[config.mk]
export PLATFORM = ihp-sg13g2
export DESIGN_NAME = led_cmd_rx
export DESIGN_NICKNAME = d
export VERILOG_FILES = /design/src/rtl/led_cmd_rx.sv
export SDC_FILE = /design/constraint.sdc
export NUM_CORES = 1
export LEC_CHECK = 0
export BUFFER_PORTS_ARGS = -buffer_cell sg13g2_buf_2
export CAP_MARGIN = 10
export CORE_MARGIN = 20
export CORE_UTILIZATION = 58
export CTS_CLUSTER_DIAMETER = 40
export DETAILED_ROUTE_END_ITERATION = 10
export PLACE_DENSITY_LB_ADDON = 0.05
export SLEW_MARGIN = 25
export SYNTH_ARGS = -nofsm -noshare
export SYNTH_HDL_FRONTEND = slang
export SYNTH_SLANG_ARGS = --single-unit
[constraint.sdc]
create_clock -name clk -period 1.6 [get_ports clk]
set_clock_uncertainty 0.1 [all_clocks]
set_input_delay 0.24 -clock clk [delete_from_list [all_inputs] [get_ports clk]]
set_output_delay 0.24 -clock clk [all_outputs]
set_load 0.01 [all_outputs]
[src/rtl/led_cmd_rx.sv]
// led_cmd_rx: UART (8N1) command receiver and decoder for the PWM LED fader.
// Frames are A5 <addr> <data> <addr^data>. Valid frames write one fader
// configuration register; bad frames raise a one-cycle frame_err.
// Optional acknowledge transmitter on uart_tx is enabled by LED_CMD_ACK_EN
// (0x06 after a commit, 0x15 after a rejected frame).
module led_cmd_rx #(
   parameter int CLK_FREQ     = 25_000_000,
   parameter int BAUD         = 115_200,
   parameter int TIMEOUT_BITS = 32
) (
   input  logic       clk,
   input  logic       rst_n,
   input  logic       uart_rx,
   output logic [7:0] led_mask,
   output logic [7:0] bright_max,
   output logic [7:0] fade_div,
   output logic [1:0] mode,
   output logic       cfg_update,
   output logic       frame_err,
   output logic       uart_tx
);

   localparam int CLKS_PER_BIT = CLK_FREQ / BAUD;
   localparam int HALF_BIT     = CLKS_PER_BIT / 2;
   localparam int BIT_W        = $clog2(CLKS_PER_BIT + 1);
   localparam int TO_LIMIT     = TIMEOUT_BITS * CLKS_PER_BIT;
   localparam int TO_W         = $clog2(TO_LIMIT + 1);

   localparam logic [1:0] R_IDLE  = 2'd0;
   localparam logic [1:0] R_START = 2'd1;
   localparam logic [1:0] R_DATA  = 2'd2;
   localparam logic [1:0] R_STOP  = 2'd3;

   localparam logic [1:0] P_HDR  = 2'd0;
   localparam logic [1:0] P_ADDR = 2'd1;
   localparam logic [1:0] P_DATA = 2'd2;
   localparam logic [1:0] P_CHK  = 2'd3;

   logic             rx_meta_r;
   logic             rx_sync_r;
   logic [1:0]       rx_state_r;
   logic [BIT_W-1:0] bit_cnt_r;
   logic [2:0]       bit_idx_r;
   logic [7:0]       shift_r;
   logic             byte_valid_r;
   logic             stop_err_r;

   logic [1:0]       p_state_r;
   logic [7:0]       addr_r;
   logic [7:0]       data_r;
   logic [TO_W-1:0]  gap_cnt_r;
   logic             pend_commit_r;
   logic             pend_reject_r;
   logic             frame_ok_s;

   // Two-flop synchroniser for the asynchronous serial input (idles high).
   always_ff @(posedge clk or negedge rst_n) begin
      if (!rst_n) begin
         rx_meta_r <= 1'b1;
         rx_sync_r <= 1'b1;
      end else begin
         rx_meta_r <= uart_rx;
         rx_sync_r <= rx_meta_r;
      end
   end

   // Receive FSM: start-bit qualification at half a bit, then mid-bit sampling.
   always_ff @(posedge clk or negedge rst_n) begin
      if (!rst_n) begin
         rx_state_r   <= R_IDLE;
         bit_cnt_r    <= '0;
         bit_idx_r    <= 3'd0;
         shift_r      <= 8'h00;
         byte_valid_r <= 1'b0;
         stop_err_r   <= 1'b0;
      end else begin
         byte_valid_r <= 1'b0;
         stop_err_r   <= 1'b0;
         case (rx_state_r)
            R_IDLE: begin
               bit_cnt_r <= '0;
               bit_idx_r <= 3'd0;
               if (!rx_sync_r) rx_state_r <= R_START;
            end
            R_START: begin
               if (bit_cnt_r == BIT_W'(HALF_BIT - 1)) begin
                  bit_cnt_r  <= '0;
                  // A line already back high here was a glitch, not a start bit.
                  rx_state_r <= rx_sync_r ? R_IDLE : R_DATA;
               end else begin
                  bit_cnt_r <= bit_cnt_r + BIT_W'(1);
               end
            end
            R_DATA: begin
               if (bit_cnt_r == BIT_W'(CLKS_PER_BIT - 1)) begin
                  bit_cnt_r <= '0;
                  shift_r   <= {rx_sync_r, shift_r[7:1]};
                  bit_idx_r <= bit_idx_r + 3'd1;
                  if (bit_idx_r == 3'd7) rx_state_r <= R_STOP;
               end else begin
                  bit_cnt_r <= bit_cnt_r + BIT_W'(1);
               end
            end
            R_STOP: begin
               if (bit_cnt_r == BIT_W'(CLKS_PER_BIT - 1)) begin
                  bit_cnt_r  <= '0;
                  rx_state_r <= R_IDLE;
                  if (rx_sync_r) byte_valid_r <= 1'b1;
                  else           stop_err_r   <= 1'b1;
               end else begin
                  bit_cnt_r <= bit_cnt_r + BIT_W'(1);
               end
            end
            default: rx_state_r <= R_IDLE;
         endcase
      end
   end

   // Frame acceptance: checksum matches, address exists, mode value legal.
   always_comb begin
      frame_ok_s = 1'b0;
      if ((shift_r == (addr_r ^ data_r)) && (addr_r <= 8'd3)) begin
         if ((addr_r == 8'd3) && (data_r > 8'd2)) frame_ok_s = 1'b0;
         else                                     frame_ok_s = 1'b1;
      end else begin
         frame_ok_s = 1'b0;
      end
   end

   // Parser FSM plus inter-byte timeout; the verdict is staged one cycle.
   always_ff @(posedge clk or negedge rst_n) begin
      if (!rst_n) begin
         p_state_r     <= P_HDR;
         addr_r        <= 8'h00;
         data_r        <= 8'h00;
         gap_cnt_r     <= '0;
         pend_commit_r <= 1'b0;
         pend_reject_r <= 1'b0;
      end else begin
         pend_commit_r <= 1'b0;
         pend_reject_r <= 1'b0;
         if (stop_err_r) begin
            p_state_r <= P_HDR;
            gap_cnt_r <= '0;
         end else if (byte_valid_r) begin
            gap_cnt_r <= '0;
            case (p_state_r)
               P_HDR:  if (shift_r == 8'hA5) p_state_r <= P_ADDR;
               P_ADDR: begin
                  addr_r    <= shift_r;
                  p_state_r <= P_DATA;
               end
               P_DATA: begin
                  data_r    <= shift_r;
                  p_state_r <= P_CHK;
               end
               P_CHK: begin
                  p_state_r <= P_HDR;
                  if (frame_ok_s) pend_commit_r <= 1'b1;
                  else            pend_reject_r <= 1'b1;
               end
               default: p_state_r <= P_HDR;
            endcase
         end else if ((p_state_r != P_HDR) && (rx_state_r == R_IDLE)) begin
            if (gap_cnt_r == TO_W'(TO_LIMIT - 1)) begin
               p_state_r <= P_HDR;
               gap_cnt_r <= '0;
            end else begin
               gap_cnt_r <= gap_cnt_r + TO_W'(1);
            end
         end else begin
            gap_cnt_r <= '0;
         end
      end
   end

   // Configuration registers and the cfg_update / frame_err pulses.
   always_ff @(posedge clk or negedge rst_n) begin
      if (!rst_n) begin
         led_mask   <= 8'h55;
         bright_max <= 8'hFF;
         fade_div   <= 8'd1;
         mode       <= 2'd0;
         cfg_update <= 1'b0;
         frame_err  <= 1'b0;
      end else begin
         cfg_update <= pend_commit_r;
         frame_err  <= pend_reject_r | stop_err_r;
         if (pend_commit_r) begin
            case (addr_r[1:0])
               2'd0:    led_mask   <= data_r;
               2'd1:    bright_max <= data_r;
               2'd2:    fade_div   <= (data_r == 8'd0) ? 8'd1 : data_r;
               2'd3:    mode       <= data_r[1:0];
               default: mode       <= mode;
            endcase
         end
      end
   end

`ifdef LED_CMD_ACK_EN
   logic             ack_rej_r;
   logic             tx_busy_r;
   logic [8:0]       tx_shift_r;
   logic [BIT_W-1:0] tx_cnt_r;
   logic [3:0]       tx_idx_r;

   // Marks rejected frames only; stop-bit errors are not acknowledged.
   always_ff @(posedge clk or negedge rst_n) begin
      if (!rst_n) ack_rej_r <= 1'b0;
      else        ack_rej_r <= pend_reject_r;
   end

   // Acknowledge transmitter; events arriving while busy are dropped.
   always_ff @(posedge clk or negedge rst_n) begin
      if (!rst_n) begin
         uart_tx    <= 1'b1;
         tx_busy_r  <= 1'b0;
         tx_shift_r <= 9'h1FF;
         tx_cnt_r   <= '0;
         tx_idx_r   <= 4'd0;
      end else if (!tx_busy_r) begin
         if (cfg_update || ack_rej_r) begin
            tx_busy_r  <= 1'b1;
            uart_tx    <= 1'b0;
            tx_shift_r <= {1'b1, (cfg_update ? 8'h06 : 8'h15)};
            tx_cnt_r   <= '0;
            tx_idx_r   <= 4'd0;
         end else begin
            uart_tx <= 1'b1;
         end
      end else if (tx_cnt_r == BIT_W'(CLKS_PER_BIT - 1)) begin
         tx_cnt_r <= '0;
         if (tx_idx_r == 4'd9) begin
            tx_busy_r <= 1'b0;
            uart_tx   <= 1'b1;
         end else begin
            uart_tx    <= tx_shift_r[0];
            tx_shift_r <= {1'b1, tx_shift_r[8:1]};
            tx_idx_r   <= tx_idx_r + 4'd1;
         end
      end else begin
         tx_cnt_r <= tx_cnt_r + BIT_W'(1);
      end
   end
`else
   assign uart_tx = 1'b1;
`endif

endmodule

=== Yosys cells after proc, flatten, opt, wreduce, memory -nomap -nowiden ===
Index checks and enable logic that the tools add are counted.

* Register bits: 86
* Input bits: 3
* Output and inout port bits: 29

* Add/subtract/negate cells: 3
* Magnitude comparators: 2
* Equal/unequal tests: 22
* Multiplexer cells: 39
* Bitwise gates (word level): 3
* Reductions and logical operators: 22

{| class="wikitable"
|+ Operators with widths
! operator !! number
|-
| $mux W13 || 4
|-
| $mux W8 || 3
|-
| $pmux W8 S3 || 1
|-
| $mux W2 || 11
|-
| $eq A8 B8 Y1 const B || 2
|-
| $mux W1 || 16
|-
| $pmux W2 S4 || 2
|-
| $add A13 B1 Y13 const B || 1
|-
| $eq A13 B13 Y1 const B || 1
|-
| $eq A2 B2 Y1 const B || 6
|-
| $reduce_and A2 Y1 || 6
|-
| $ne A2 B2 Y1 const B || 5
|-
| $reduce_and A3 Y1 || 3
|-
| $add A8 B1 Y8 const B || 1
|-
| $eq A8 B2 Y1 const B || 1
|-
| $eq A8 B7 Y1 const B || 1
|-
| $eq A8 B8 Y1 || 1
|-
| $gt A8 B2 Y1 const B || 1
|-
| $le A8 B2 Y1 const B || 1
|-
| $logic_not A8 Y1 || 1
|-
| $xor A8 B8 Y8 || 1
|-
| $eq A2 B1 Y1 const B || 3
|-
| $logic_not A2 Y1 || 3
|-
| $pmux W3 S2 || 1
|-
| 11 further kinds || 15
|}

=== Logic depth before layout (Yosys ltp) ===
Gate-level depths: netlist of run 1.

* Word-level depth: 8
* Depth in mapped cells: 5
* Gate-level depth less buffers: 4

=== Worst setup path before layout of run 1 ===
Ideal clock, no wire load.

* Path type: reg2reg
* From: register bit_cnt_r[4]
* To: register shift_r[5]
* Data arrival time: 0.984 ns
* Required time: 1.378 ns
* Path slack: 0.394 ns
* Stages on the path, launching flop included: 5
* Clock period less this slack: 1.206 ns
* Cells stage by stage: dfrbpq_1 > nor2b_2 > nand4_1 > nor2_2 > mux2_1

* Word-level cells in the longest chain between the ends: 2

{| class="wikitable"
|+ RTL lines
! item !! line !! RTL
|-
| start, declared || 42 || <nowiki>logic [BIT_W-1:0] bit_cnt_r;</nowiki>
|-
| start signal, assigned || 91 || <nowiki>bit_cnt_r <= bit_cnt_r + BIT_W'(1);</nowiki>
|-
| start signal, assigned || 101 || <nowiki>bit_cnt_r <= bit_cnt_r + BIT_W'(1);</nowiki>
|-
| start signal, assigned || 111 || <nowiki>bit_cnt_r <= bit_cnt_r + BIT_W'(1);</nowiki>
|-
| $eq A8 B8 Y1 || 95 || <nowiki>if (bit_cnt_r == BIT_W'(CLKS_PER_BIT - 1)) begin</nowiki>
|-
| $reduce_and A2 Y1 (no source line) || n/a ||
|-
| end signal, assigned || 97 || <nowiki>shift_r <= {rx_sync_r, shift_r[7:1]};</nowiki>
|-
| end, declared || 44 || <nowiki>logic [7:0] shift_r;</nowiki>
|}

No other way between the ends.
A chain may end at the register's enable or synchronous reset.

=== Final worst setup path of run 1 ===
* From: register bit_cnt_r[4]
* To: register shift_r[4]

Same word-level chain as after synthesis.

==> metrics.md, run 1 <==
| Metric | Value |
|---|---|
| Seq/Total Area, Yosys | `0.6049` |
| Die area | `22380 um^2` |
| Max-slew headroom | `0.8813` |
| Metal3 WL | `4.510 mm` |
| Final #Nets | `412` |
| HPWL after DPL | `7.336 mm` |
| Root buf cell | `buf_4` |
| Finish-stage setup viols | `0` |
| Grt total ovfl | `0` |
| Die height | `149.6 um` |
| TritonCTS Buffers | `17` |
| CP required | `1.72 ns` |
| WL Metal2 | `5.264 mm` |
| Area Overhead vs Synth | `12.66%` |
| Initial DRC count | `84` |
| Least-Margin Pin Slew | `0.2976 ns` |
| Final period utilization | `0.8501` |
| Register bit count reported by yosys | `86` |
| Worst Reg2Reg Path Length in Cells | `4` |
| Fin Hold WS | `0.09374 ns` |
| WL/cell | `23.67 um` |
| Post-CTS sizing | `0` |
| Crit Path Class | `flop to flop` |
| Max Clk Rate | `0.7352 GHz` |
| Largest net degree at the start of global routing | `17` |
| Synth Cell Area | `6965 um^2` |
| Final min period | `1.360 ns` |
| Netlist cell types | `29` |
| Metal4 WL | `97 um` |
| Setup crit start kind | `flop` |
| Synth Flop Type | `dfrbpq_1` |
| Seq pwr share | `0.666` |
| Worst Setup End Kind | `flop` |
| Final setup TNS | `0 ns` |
| Unrepaired setup endpoints after global routing | `no` |
| GP Congestion | `0.4722` |
| Final WL | `9.872 mm` |
| Failing checks | `fanout limit` |
| Clock power frac | `0.289` |
| Ys Warns | `1` |
| CTS tree | `done` |
| Clock transition at path regs | `0.03 ns` |
| DR DRC count | `0` |
| Die Wd | `149.6 um` |
| # Taps | `0` |
| Clk Latency, worst-skew pair | `0.33 ns` |
| PD cells | `576.0 nW/um^2` |
| HP Class | `flop to flop` |
| Ant diodes | `0` |
| Fin util | `0.6805` |
| Run status | `finished, violations left` |
| Cell Int Power | `0.003826 W` |
| Syn_nets | `342` |
| Combinational power share | `0.046` |
| Syn avg cell area | `20.55 um^2` |
| All-Layer GR Usage | `0.06389` |
| Port Buffers | `30` |
| Share of layout cells above drive strength 1 | `0.1295` |
| Lkg Pwr | `270.6 nW` |
| FILL cells | `548` |
| Remaining antenna violation count | `0` |
| Total iterations of the first detailed-routing run | `4` |
| Ports | `32` |
| Max cap viols | `0` |
| DR vias | `2479` |
| Pins over their slew limit | `0` |
| Clock Sinks | `86` |
| Vias per cell | `5.945` |
| Initial Util | `0.6040` |
| First-pass GRT wire length | `16.01 mm` |
| Vias in the first global route | `2656` |
| Max-fanout violation count | `1` |
| Initial antenna violation count | `0` |
| Switching part of the total power | `0.1536` |
| Core box area | `11530 um^2` |
| Synth Instances | `339` |
| Crit path arrival time | `1.48 ns` |
| FP Rows | `28` |
| Final Hold Viols | `0` |
| CTS max path bufs | `2` |
| Hold path depth | `0` |
| Sw power | `0.0006943 W` |
| H-tree Lvls | `4` |
| Crit path max fanout | `8` |
| Worst vdd ir | `8.295 mV` |
[synth_stat cells (all sizes together), types with 7 or more instances]
cell	n	area [um^2]
nand4	8	87.09
xor2	11	159.7
nor2	30	221.4
nor4	7	87.09
xnor2	19	275.8
o21ai	19	172.4
buf	8	58.06
dfrbpq	86	4213
nand2	30	217.7
mux2	39	707.6
inv	20	108.9
nand2b	7	63.50
nand3	12	108.9
[cell type report]
class | count | area, um^2 | share of cell area
Sequential cell | 86 | 4213 | 0.5369
Multi-Input combinational cell | 224 | 2578 | 0.3286
Timing Repair Buffer | 59 | 493.5 | 0.06289
Clock buffer | 17 | 391.9 | 0.04994
Inverter | 20 | 108.9 | 0.01387
Clock inverter | 10 | 54.43 | 0.006936
Tie cell | 1 | 7.258 | 0.0009249
[placed cells by master, fill, tap and decap left out, types with 8 or more instances in the layout]
cell type | synthesis | routed
buf_1 | 8 | 27
o21ai_1 | 19 | 19
nand4_1 | 8 | 8
xor2_1 | 11 | 11
xnor2_1 | 19 | 19
nand2_1 | 30 | 30
buf_2 | 0 | 31
dfrbpq_1 | 86 | 86
buf_8 | 0 | 16
inv_1 | 20 | 30
nor2_1 | 29 | 29
mux2_1 | 39 | 39
nand3_1 | 12 | 12
[kinds of logic after synthesis]
group           Yosys count  share of synthesized area
simple gates            128                     0.1685
xor+xnor                 30                    0.06252
flops                    86                     0.6049
buf+inv                  28                    0.02396
other cells               1                   0.001042
compound gates           27                    0.03750
mux                      39                     0.1016
[worst paths after layout]
kind | start | endpoint | slack (ns)
setup / recovery | bit_cnt_r[4]$_DFF_PN0_ | shift_r[4]$_DFFE_PN0P_ | 0.24
hold / removal | rx_meta_r$_DFF_PN1_ | rx_sync_r$_DFF_PN1_ | 0.09
setup reg to reg | bit_cnt_r[4]$_DFF_PN0_ | shift_r[4]$_DFFE_PN0P_ | 0.24
hold reg to reg | rx_meta_r$_DFF_PN1_ | rx_sync_r$_DFF_PN1_ | 0.09
max in group asynchronous | rst_n | led_mask[5]$_DFFE_PN0P_ | 0.89
min in group asynchronous | rst_n | led_mask[6]$_DFFE_PN1P_ | 0.23
[power groups by stage]
stage	logic (W)	registers [W]	clock network, W
global route	0.000231	0.00301	0.00142
finish	0.000207	0.00301	0.00130
detailed placement	0.000208	0.00304	0
global placement	0.000207	0.00304	0
floorplan	0.000129	0.00303	0
CTS	0.000210	0.00301	0.00133
[timing repair]
item                      4_1_cts  5_1_grt
hold buffers                    1        0
hold endpoints to repair        1        0
setup buffers                   0        0
[state kept, by name (all words and copies together) (netlist names), 8 cells and up]
name	flops
fade_div	8
bit_cnt_r	8
bright_max	8
shift_r	8
data_r	8
led_mask	8
addr_r	8
gap_cnt_r	13
[worst max-delay path, cell delays in order (launching register included)]
cell	delay [ns]
dfrbpq_1	0.24
nor2b_2	0.14
nand4_1	0.28
nor2_2	0.27
mux2_1	0.21
[metal layers]
metal   part of all wire  vias up  GRT usage
Metal5                 0        -          0
Metal4            0.0098        0          0
Metal2              0.53     1079     0.1584
Metal1                 -     1378          -
Metal3              0.46       22     0.1035
[through the flow]
stage | cells | area (um^2) | setup slack, ns | power, W
floorplan | 339 | 6965 | 0.3944 | 0.003164
global placement | 389 | 7385 | 0.2622 | 0.003244
detailed placement | 389 | 7385 | 0.2659 | 0.003248
CTS | 417 | 7847 | 0.2489 | 0.004548
global route | 417 | 7847 | 0.1351 | 0.004661
finish | 417 | 7847 | 0.2398 | 0.004520
(Power assumes the default switching activity.)
==> run 2, diff against run 1 <==
Settings changed: SETUP_SLACK_MARGIN from default to 0.2.
Clock period 1.6 ns to 1.4 ns, I/O delays scaled along.
==> run 2 against run 1 <==
  * The flow still finishes with violations (fanout limit)
  * Sequential cell count did not move
  * Fmax rose by 17%
  * Count of clock-buffer cells in the layout did not move
  * Wire length rose by 3.6%
  * Sequential power rose by 14%
  * Worst hold slack barely moved
  * Global-route usage rose by 0.17 points
  * Non-clock buffer count rose by 10
  * First-iteration DRC count rose by 38%
  * Register-to-register slack barely moved
==> metrics.md, run 2 (synthesized netlist as in run 1, its figures left out) <==
| Metric | Value |
|---|---|
| Slowest cell delay on critical path | `0.24 ns (was 0.28 ns)` |
| Worst Reg2Reg Path Length in Cells | `6 (was 4)` |
| Initial DRC count | `116 (was 84)` |
| Fin Hold WS | `0.09396 ns (was 0.09374 ns)` |
| H-tree Lvls | `4 (unchanged)` |
| Max cap viols | `0 (unchanged)` |
| Ant diodes | `0 (unchanged)` |
| Crit path arrival time | `1.27 ns (was 1.48 ns)` |
| Worst Setup End Kind | `flop (unchanged)` |
| Ports | `32 (unchanged)` |
| Pins over their slew limit | `0 (unchanged)` |
| Final setup TNS | `0 ns (unchanged)` |
| PD cells | `650.1 nW/um^2 (was 576.0 nW/um^2)` |
| Setup crit start kind | `flop (unchanged)` |
| Final #Nets | `422 (was 412)` |
| Cell Area, Placed | `7412 um^2 (was 7385 um^2)` |
| Max Clk Rate | `0.8622 GHz (was 0.7352 GHz)` |
| # Taps | `0 (unchanged)` |
| Area Overhead vs Synth | `14.77% (was 12.66%)` |
| Sw power | `0.0008147 W (was 0.0006943 W)` |
| Switching part of the total power | `0.1568 (was 0.1536)` |
| Final min period | `1.160 ns (was 1.360 ns)` |
| Largest net degree at the start of global routing | `17 (unchanged)` |
| Crit path max fanout | `6 (was 8)` |
| GR Metal2 Demand/Resource | `0.1641 (was 0.1584)` |
| FILL cells | `507 (was 548)` |
| Die area | `22380 um^2 (unchanged)` |
| CTS max path bufs | `2 (unchanged)` |
| Root buf cell | `buf_4 (unchanged)` |
| Setup WS post-layout | `0.2402 ns (was 0.2398 ns)` |
| Seq pwr share | `0.662 (was 0.666)` |
| Commonest non-fill, non-tap cells in the layout | `dfrbpq_1 (85), mux2_1 (39), buf_2 (39) (was dfrbpq_1 (86), mux2_1 (39), buf_2 (31))` |
| Clock transition at path regs | `0.03 ns (about the same)` |
| CTS tree | `done (unchanged)` |
| TritonCTS Buffers | `17 (unchanged)` |
| Metal3 GRT Util | `0.1053 (was 0.1035)` |
| Clock Sinks | `86 (unchanged)` |
| Grt total ovfl | `0 (unchanged)` |
| Unrepaired setup endpoints after global routing | `yes (was no)` |
| Initial Util | `0.6040 (unchanged)` |
| Combinational power share | `0.049 (was 0.046)` |
| Final Hold Viols | `0 (unchanged)` |
| Post-route cell area | `7994 um^2 (was 7847 um^2)` |
| Crit Path Class | `flop to flop (unchanged)` |
| Reg-to-reg setup timing slack | `0.24 ns (about the same)` |
| Share of layout cells above drive strength 1 | `0.1569 (was 0.1295)` |
| Place WS | `0.1948 ns (was 0.2659 ns)` |
| All-Layer GR Usage | `0.06563 (was 0.06389)` |
| Max-fanout violation count | `1 (unchanged)` |
| Remaining antenna violation count | `0 (unchanged)` |
| Commonest non-fill, non-tap cell in the layout | `dfrbpq_1 (unchanged)` |
| DR DRC count | `0 (unchanged)` |
| Critical Path Stages | `6 (was 4)` |
| Final WL | `10.23 mm (was 9.872 mm)` |
| Failing checks | `fanout limit (unchanged)` |
| GRT busiest layer | `Metal2 (unchanged)` |
| FP Rows | `28 (unchanged)` |
| Die Wd | `149.6 um (unchanged)` |
| Worst path bufs/invs | `2 (was 0)` |
| Max-slew headroom | `0.8760 (was 0.8813)` |
| Finish-stage setup viols | `0 (unchanged)` |
| CP required | `1.51 ns (was 1.72 ns)` |
| Worst vdd ir | `5.887 mV (was 8.295 mV)` |
| Slowest CP cell | `dfrbpq_1 (was nand4_1)` |
| Critical-path cell list | `nor2b_2, nand4_1, buf_2, buf_1, or4_1, nand3_1 (was nor2b_2, nand4_1, nor2_2, mux2_1)` |
| HP Class | `flop to flop (unchanged)` |
| WL/cell | `23.95 um (was 23.67 um)` |
| GP Congestion | `0.4706 (was 0.4722)` |
| Final period utilization | `0.8285 (was 0.8501)` |
| Hold path depth | `0 (unchanged)` |
| Max reg flops | `13 (unchanged)` |
| Family with the most delay on the worst path | `simple AND/OR/NAND/NOR gates (unchanged)` |
| Clock power frac | `0.289 (about the same)` |
| HPWL after DPL | `7.535 mm (was 7.336 mm)` |
| Largest Register | `gap_cnt_r (unchanged)` |
| Vias per cell | `6.016 (was 5.945)` |
| Clk Latency, worst-skew pair | `0.33 ns (about the same)` |
| DR vias | `2569 (was 2479)` |
| Die height | `149.6 um (unchanged)` |
| Run status | `finished, violations left (unchanged)` |
| Port Buffers | `30 (unchanged)` |
| Grt Metal4 use | `0 (unchanged)` |
| Initial antenna violation count | `0 (unchanged)` |
| Vias in the first global route | `2611 (was 2656)` |
| Core box area | `11530 um^2 (unchanged)` |
| Total iterations of the first detailed-routing run | `4 (unchanged)` |
| Lkg Pwr | `271.4 nW (was 270.6 nW)` |
| Least-Margin Pin Slew | `0.3109 ns (was 0.2976 ns)` |
| Cell Int Power | `0.004382 W (was 0.003826 W)` |
| First-pass GRT wire length | `16.34 mm (was 16.01 mm)` |
## run 2: cell count changes in the layout (fill, tap and decap cells not counted)
cell	delta
buf_8	+1
dfrbpq_1	-1
nor4_2	+3
dlygate4sd3_1	+1
dfrbpq_2	+1
buf_2	+8
nor4_1	-3
## run 2: power groups by stage
stage	registers, W	clock network [W]	logic, W
2_1_floorplan	0.00347	0	0.000148
3_3_place_gp	0.00347	0	0.000242
3_5_place_dp	0.00348	0	0.000237
4_1_cts	0.00344	0.00154	0.000242
5_1_grt	0.00345	0.00162	0.000281
6_report	0.00344	0.00150	0.000253
## run 2: area by class of cell
| class | instances | area (um^2) | area share |
|---|---|---|---|
| sequential | 86 | 4215 | 0.5272 |
| multi-input combinational | 224 | 2611 | 0.3266 |
| timing repair buffer | 69 | 606.0 | 0.07581 |
| clock buffer | 17 | 391.9 | 0.04902 |
| inverter | 20 | 108.9 | 0.01362 |
| clock inverter | 10 | 54.43 | 0.006809 |
| tie | 1 | 7.258 | 0.0009079 |
## run 2: final timing paths
path,startpoint,end
max,bit_cnt_r[4]$_DFF_PN0_,bit_idx_r[2]$_DFFE_PN0P_
min,rx_meta_r$_DFF_PN1_,rx_sync_r$_DFF_PN1_
max reg2reg,bit_cnt_r[4]$_DFF_PN0_,bit_idx_r[2]$_DFFE_PN0P_
min reg2reg,rx_meta_r$_DFF_PN1_,rx_sync_r$_DFF_PN1_
max in group asynchronous,rst_n,fade_div[6]$_DFFE_PN0P_
min in group asynchronous,rst_n,addr_r[4]$_DFFE_PN0P_
## run 2: repair_timing
action	CTS	global route
hold buffers	2	0
resized for setup	1	4
endpoints found under the hold margin	2	0
setup buffers	1	5
pin swaps	1	3
endpoints found under the setup margin	9	12
## run 2: metrics by stage
stage	power, W	utilization	instances
floorplan	0.003616	-	339
global placement	0.003712	0.6427	392
detailed placement	0.003712	0.6427	392
CTS	0.005216	0.6872	422
global route	0.005350	0.6932	427
finish	0.005197	0.6932	427
## run 2: routing by layer
metal | wire length [um] | vias to the layer above
Metal1 | - | 1392
Metal2 | 5489 | 1148
Metal3 | 4578 | 29
Metal4 | 160 | 0
Metal5 | 0 | -
==> run 3, diff against run 2 <==
Clock period 1.4 ns to 1.2 ns, I/O delays scaled along.
==> run 3 against run 2 <==
  * The run still ends with fanout limit unresolved
  * Final cell count up 11%
  * Via count up 7.7%
  * Wire length up 10%
  * Register-to-register slack worse by 0.19 ns
  * Sequential power up 17%
  * Sequential share of layout area down 3.3 points
  * Global-route usage up 0.46 points
  * Worst hold slack worse by 0.071 ns
  * Combinational power up 38%
  * Highest routed layer unchanged
==> metrics.md, run 3 (synthesized netlist as in run 1, its figures left out) <==
| Metric | Value |
|---|---|
| Run status | `finished, violations left (unchanged)` |
| Failing checks | `fanout limit (unchanged)` |
| Final WL | `11.28 mm (was 10.23 mm)` |
| FP Rows | `28 (unchanged)` |
| Ports | `32 (unchanged)` |
| CTS max path bufs | `2 (unchanged)` |
| CP required | `1.32 ns (was 1.51 ns)` |
| Vias per cell | `5.811 (was 6.016)` |
| Max Clk Rate | `0.8728 GHz (was 0.8622 GHz)` |
| Die Wd | `149.6 um (unchanged)` |
| Setup WS post-layout | `0.05423 ns (was 0.2402 ns)` |
| Clock transition at path regs | `0.04 ns (was 0.03 ns)` |
| Initial antenna violation count | `0 (unchanged)` |
| Commonest non-fill, non-tap cells in the layout | `dfrbpq_1 (61), buf_1 (58), buf_2 (49) (was dfrbpq_1 (85), mux2_1 (39), buf_2 (39))` |
| Initial Util | `0.6040 (unchanged)` |
| All-Layer GR Usage | `0.07027 (was 0.06563)` |
| Area Overhead vs Synth | `23.73% (was 14.77%)` |
| Crit path arrival time | `1.27 ns (about the same)` |
| Finish-stage setup viols | `0 (unchanged)` |
| Initial DRC count | `95 (was 116)` |
| Max cap viols | `0 (unchanged)` |
| Max-fanout violation count | `1 (unchanged)` |
| Fin util | `0.7473 (was 0.6932)` |
| Tot Pwr | `0.006165 W (was 0.005197 W)` |
| Metal3 WL | `4.648 mm (was 4.578 mm)` |
| Largest Register | `gap_cnt_r (unchanged)` |
| Total iterations of the first detailed-routing run | `4 (unchanged)` |
| HPWL after DPL | `7.663 mm (was 7.535 mm)` |
| Post-route cell area | `8618 um^2 (was 7994 um^2)` |
| Lkg Pwr | `243.9 nW (was 271.4 nW)` |
| Crit path max fanout | `4 (was 6)` |
| Core box area | `11530 um^2 (unchanged)` |
| WL/cell | `23.70 um (was 23.95 um)` |
| Metal4 WL | `220 um (was 160 um)` |
| Cell Area, Placed | `7639 um^2 (was 7412 um^2)` |
| WL Metal2 | `6.411 mm (was 5.489 mm)` |
| TritonCTS Buffers | `17 (unchanged)` |
| GP Congestion | `0.4707 (was 0.4706)` |
| H-tree Lvls | `4 (unchanged)` |
| DR DRC count | `0 (unchanged)` |
| Max-slew headroom | `0.9089 (was 0.8760)` |
| CTS tree | `done (unchanged)` |
| Final #Nets | `469 (was 422)` |
| First-pass GRT wire length | `17.52 mm (was 16.34 mm)` |
| FILL cells | `475 (was 507)` |
| Largest net degree at the start of global routing | `17 (unchanged)` |
| Final min period | `1.146 ns (was 1.160 ns)` |
| Worst vdd ir | `7.039 mV (was 5.887 mV)` |
| Unrepaired setup endpoints after global routing | `yes (unchanged)` |
| Setup crit start kind | `flop (unchanged)` |
| PD cells | `715.3 nW/um^2 (was 650.1 nW/um^2)` |
| Finished Layout Cells | `476 (was 427)` |
| HP Class | `primary input to async pin (was flop to flop)` |
| Grt total ovfl | `0 (unchanged)` |
| Clk Latency, worst-skew pair | `0.34 ns (was 0.33 ns)` |
| Clock Sinks | `86 (unchanged)` |
| Placed Cells | `407 (was 392)` |
| DR vias | `2766 (was 2569)` |
| Pins over their slew limit | `0 (unchanged)` |
| Root buf cell | `buf_4 (unchanged)` |
| Remaining antenna violation count | `0 (unchanged)` |
| Max reg flops | `13 (unchanged)` |
| Final period utilization | `0.9548 (was 0.8285)` |
| Vias in the first global route | `2794 (was 2611)` |
| Final Hold Viols | `0 (unchanged)` |
| Commonest non-fill, non-tap cell in the layout | `dfrbpq_1 (unchanged)` |
| Worst Setup End Kind | `flop (unchanged)` |
| Place WS | `0.07260 ns (was 0.1948 ns)` |
| Die height | `149.6 um (unchanged)` |
| Crit Path Class | `flop to flop (unchanged)` |
| Die area | `22380 um^2 (unchanged)` |
| Ant diodes | `0 (unchanged)` |
| Port Buffers | `30 (unchanged)` |
| Share of layout cells above drive strength 1 | `0.2794 (was 0.1569)` |
| Least-Margin Pin Slew | `0.2283 ns (was 0.3109 ns)` |
| # Taps | `0 (unchanged)` |
## run 3: changes by cell type in the layout (fill, tap and decap cells not counted), sizes merged
cell         previous run  this run
buf                    84       134
dlygate4sd3             2         1
## run 3: final timing paths
check | startpoint | end | slack (ns) | cells past startpoint
worst max-delay path | bit_cnt_r[6]$_DFF_PN0_ | rx_state_r[0]$_DFFE_PN0P_ | 0.05 | 4
worst min-delay path | rst_n | bit_idx_r[2]$_DFFE_PN0P_ | 0.02 | 1
worst max register to register | bit_cnt_r[6]$_DFF_PN0_ | rx_state_r[0]$_DFFE_PN0P_ | 0.05 | 4
worst min register to register | rx_meta_r$_DFF_PN1_ | rx_sync_r$_DFF_PN1_ | 0.10 | 0
max in group asynchronous | rst_n | addr_r[0]$_DFFE_PN0P_ | 0.66 | 3
min in group clk | rx_meta_r$_DFF_PN1_ | rx_sync_r$_DFF_PN1_ | 0.10 | 0
## run 3: critical path: stages (launching register included)
cell      delay, ns
dfrbpq_2       0.20
nor2b_2        0.13
nand4_1        0.22
a22oi_1        0.19
mux2_1         0.19
## run 3: stage by stage
| stage | hold WS (ns) | setup TNS, ns |
|---|---|---|
| final | 0.02248 | 0 |
| after global routing | 0.01742 | -0.02745 |
| after CTS | 0.02456 | 0 |
| after detailed placement | 0.09646 | 0 |
| after global placement | 0.09138 | 0 |
| after floorplan | 0.08358 | 0 |
## run 3: what timing repair did
| item | CTS | global route |
|---|---|---|
| endpoints found under the setup margin | 59 | 54 |
| resized for setup | 30 | 30 |
| setup buffers | 26 | 13 |
| hold buffers | 1 | 0 |
| pin swaps | 19 | 28 |
| endpoints found under the hold margin | 1 | 0 |
## run 3: power breakdown
part,switching (W),internal (W)
logic,0.000196,0.000154
clock network,0.000733,0.00105
registers,0.0000588,0.00397
total,0.000988,0.00518
## run 3: per-layer routing
metal   vias to the layer above  part of all wire  GRT usage
Metal5                        -                 0          0
Metal2                     1232              0.57     0.1893
Metal3                       43              0.41     0.1024
Metal4                        0             0.020          0
Metal1                     1491                 -          -
## run 3: layout make-up
class,count,area (um^2),area share
clock buffers,19,406.4,0.04716
clock inverters,10,54.43,0.006316
inverters,20,112.5,0.01305
multi-input cells,224,2713,0.3147
flip-flops and latches,86,4258,0.4941
tie cells,1,7.258,0.0008421
repair buffers,116,1067,0.1238
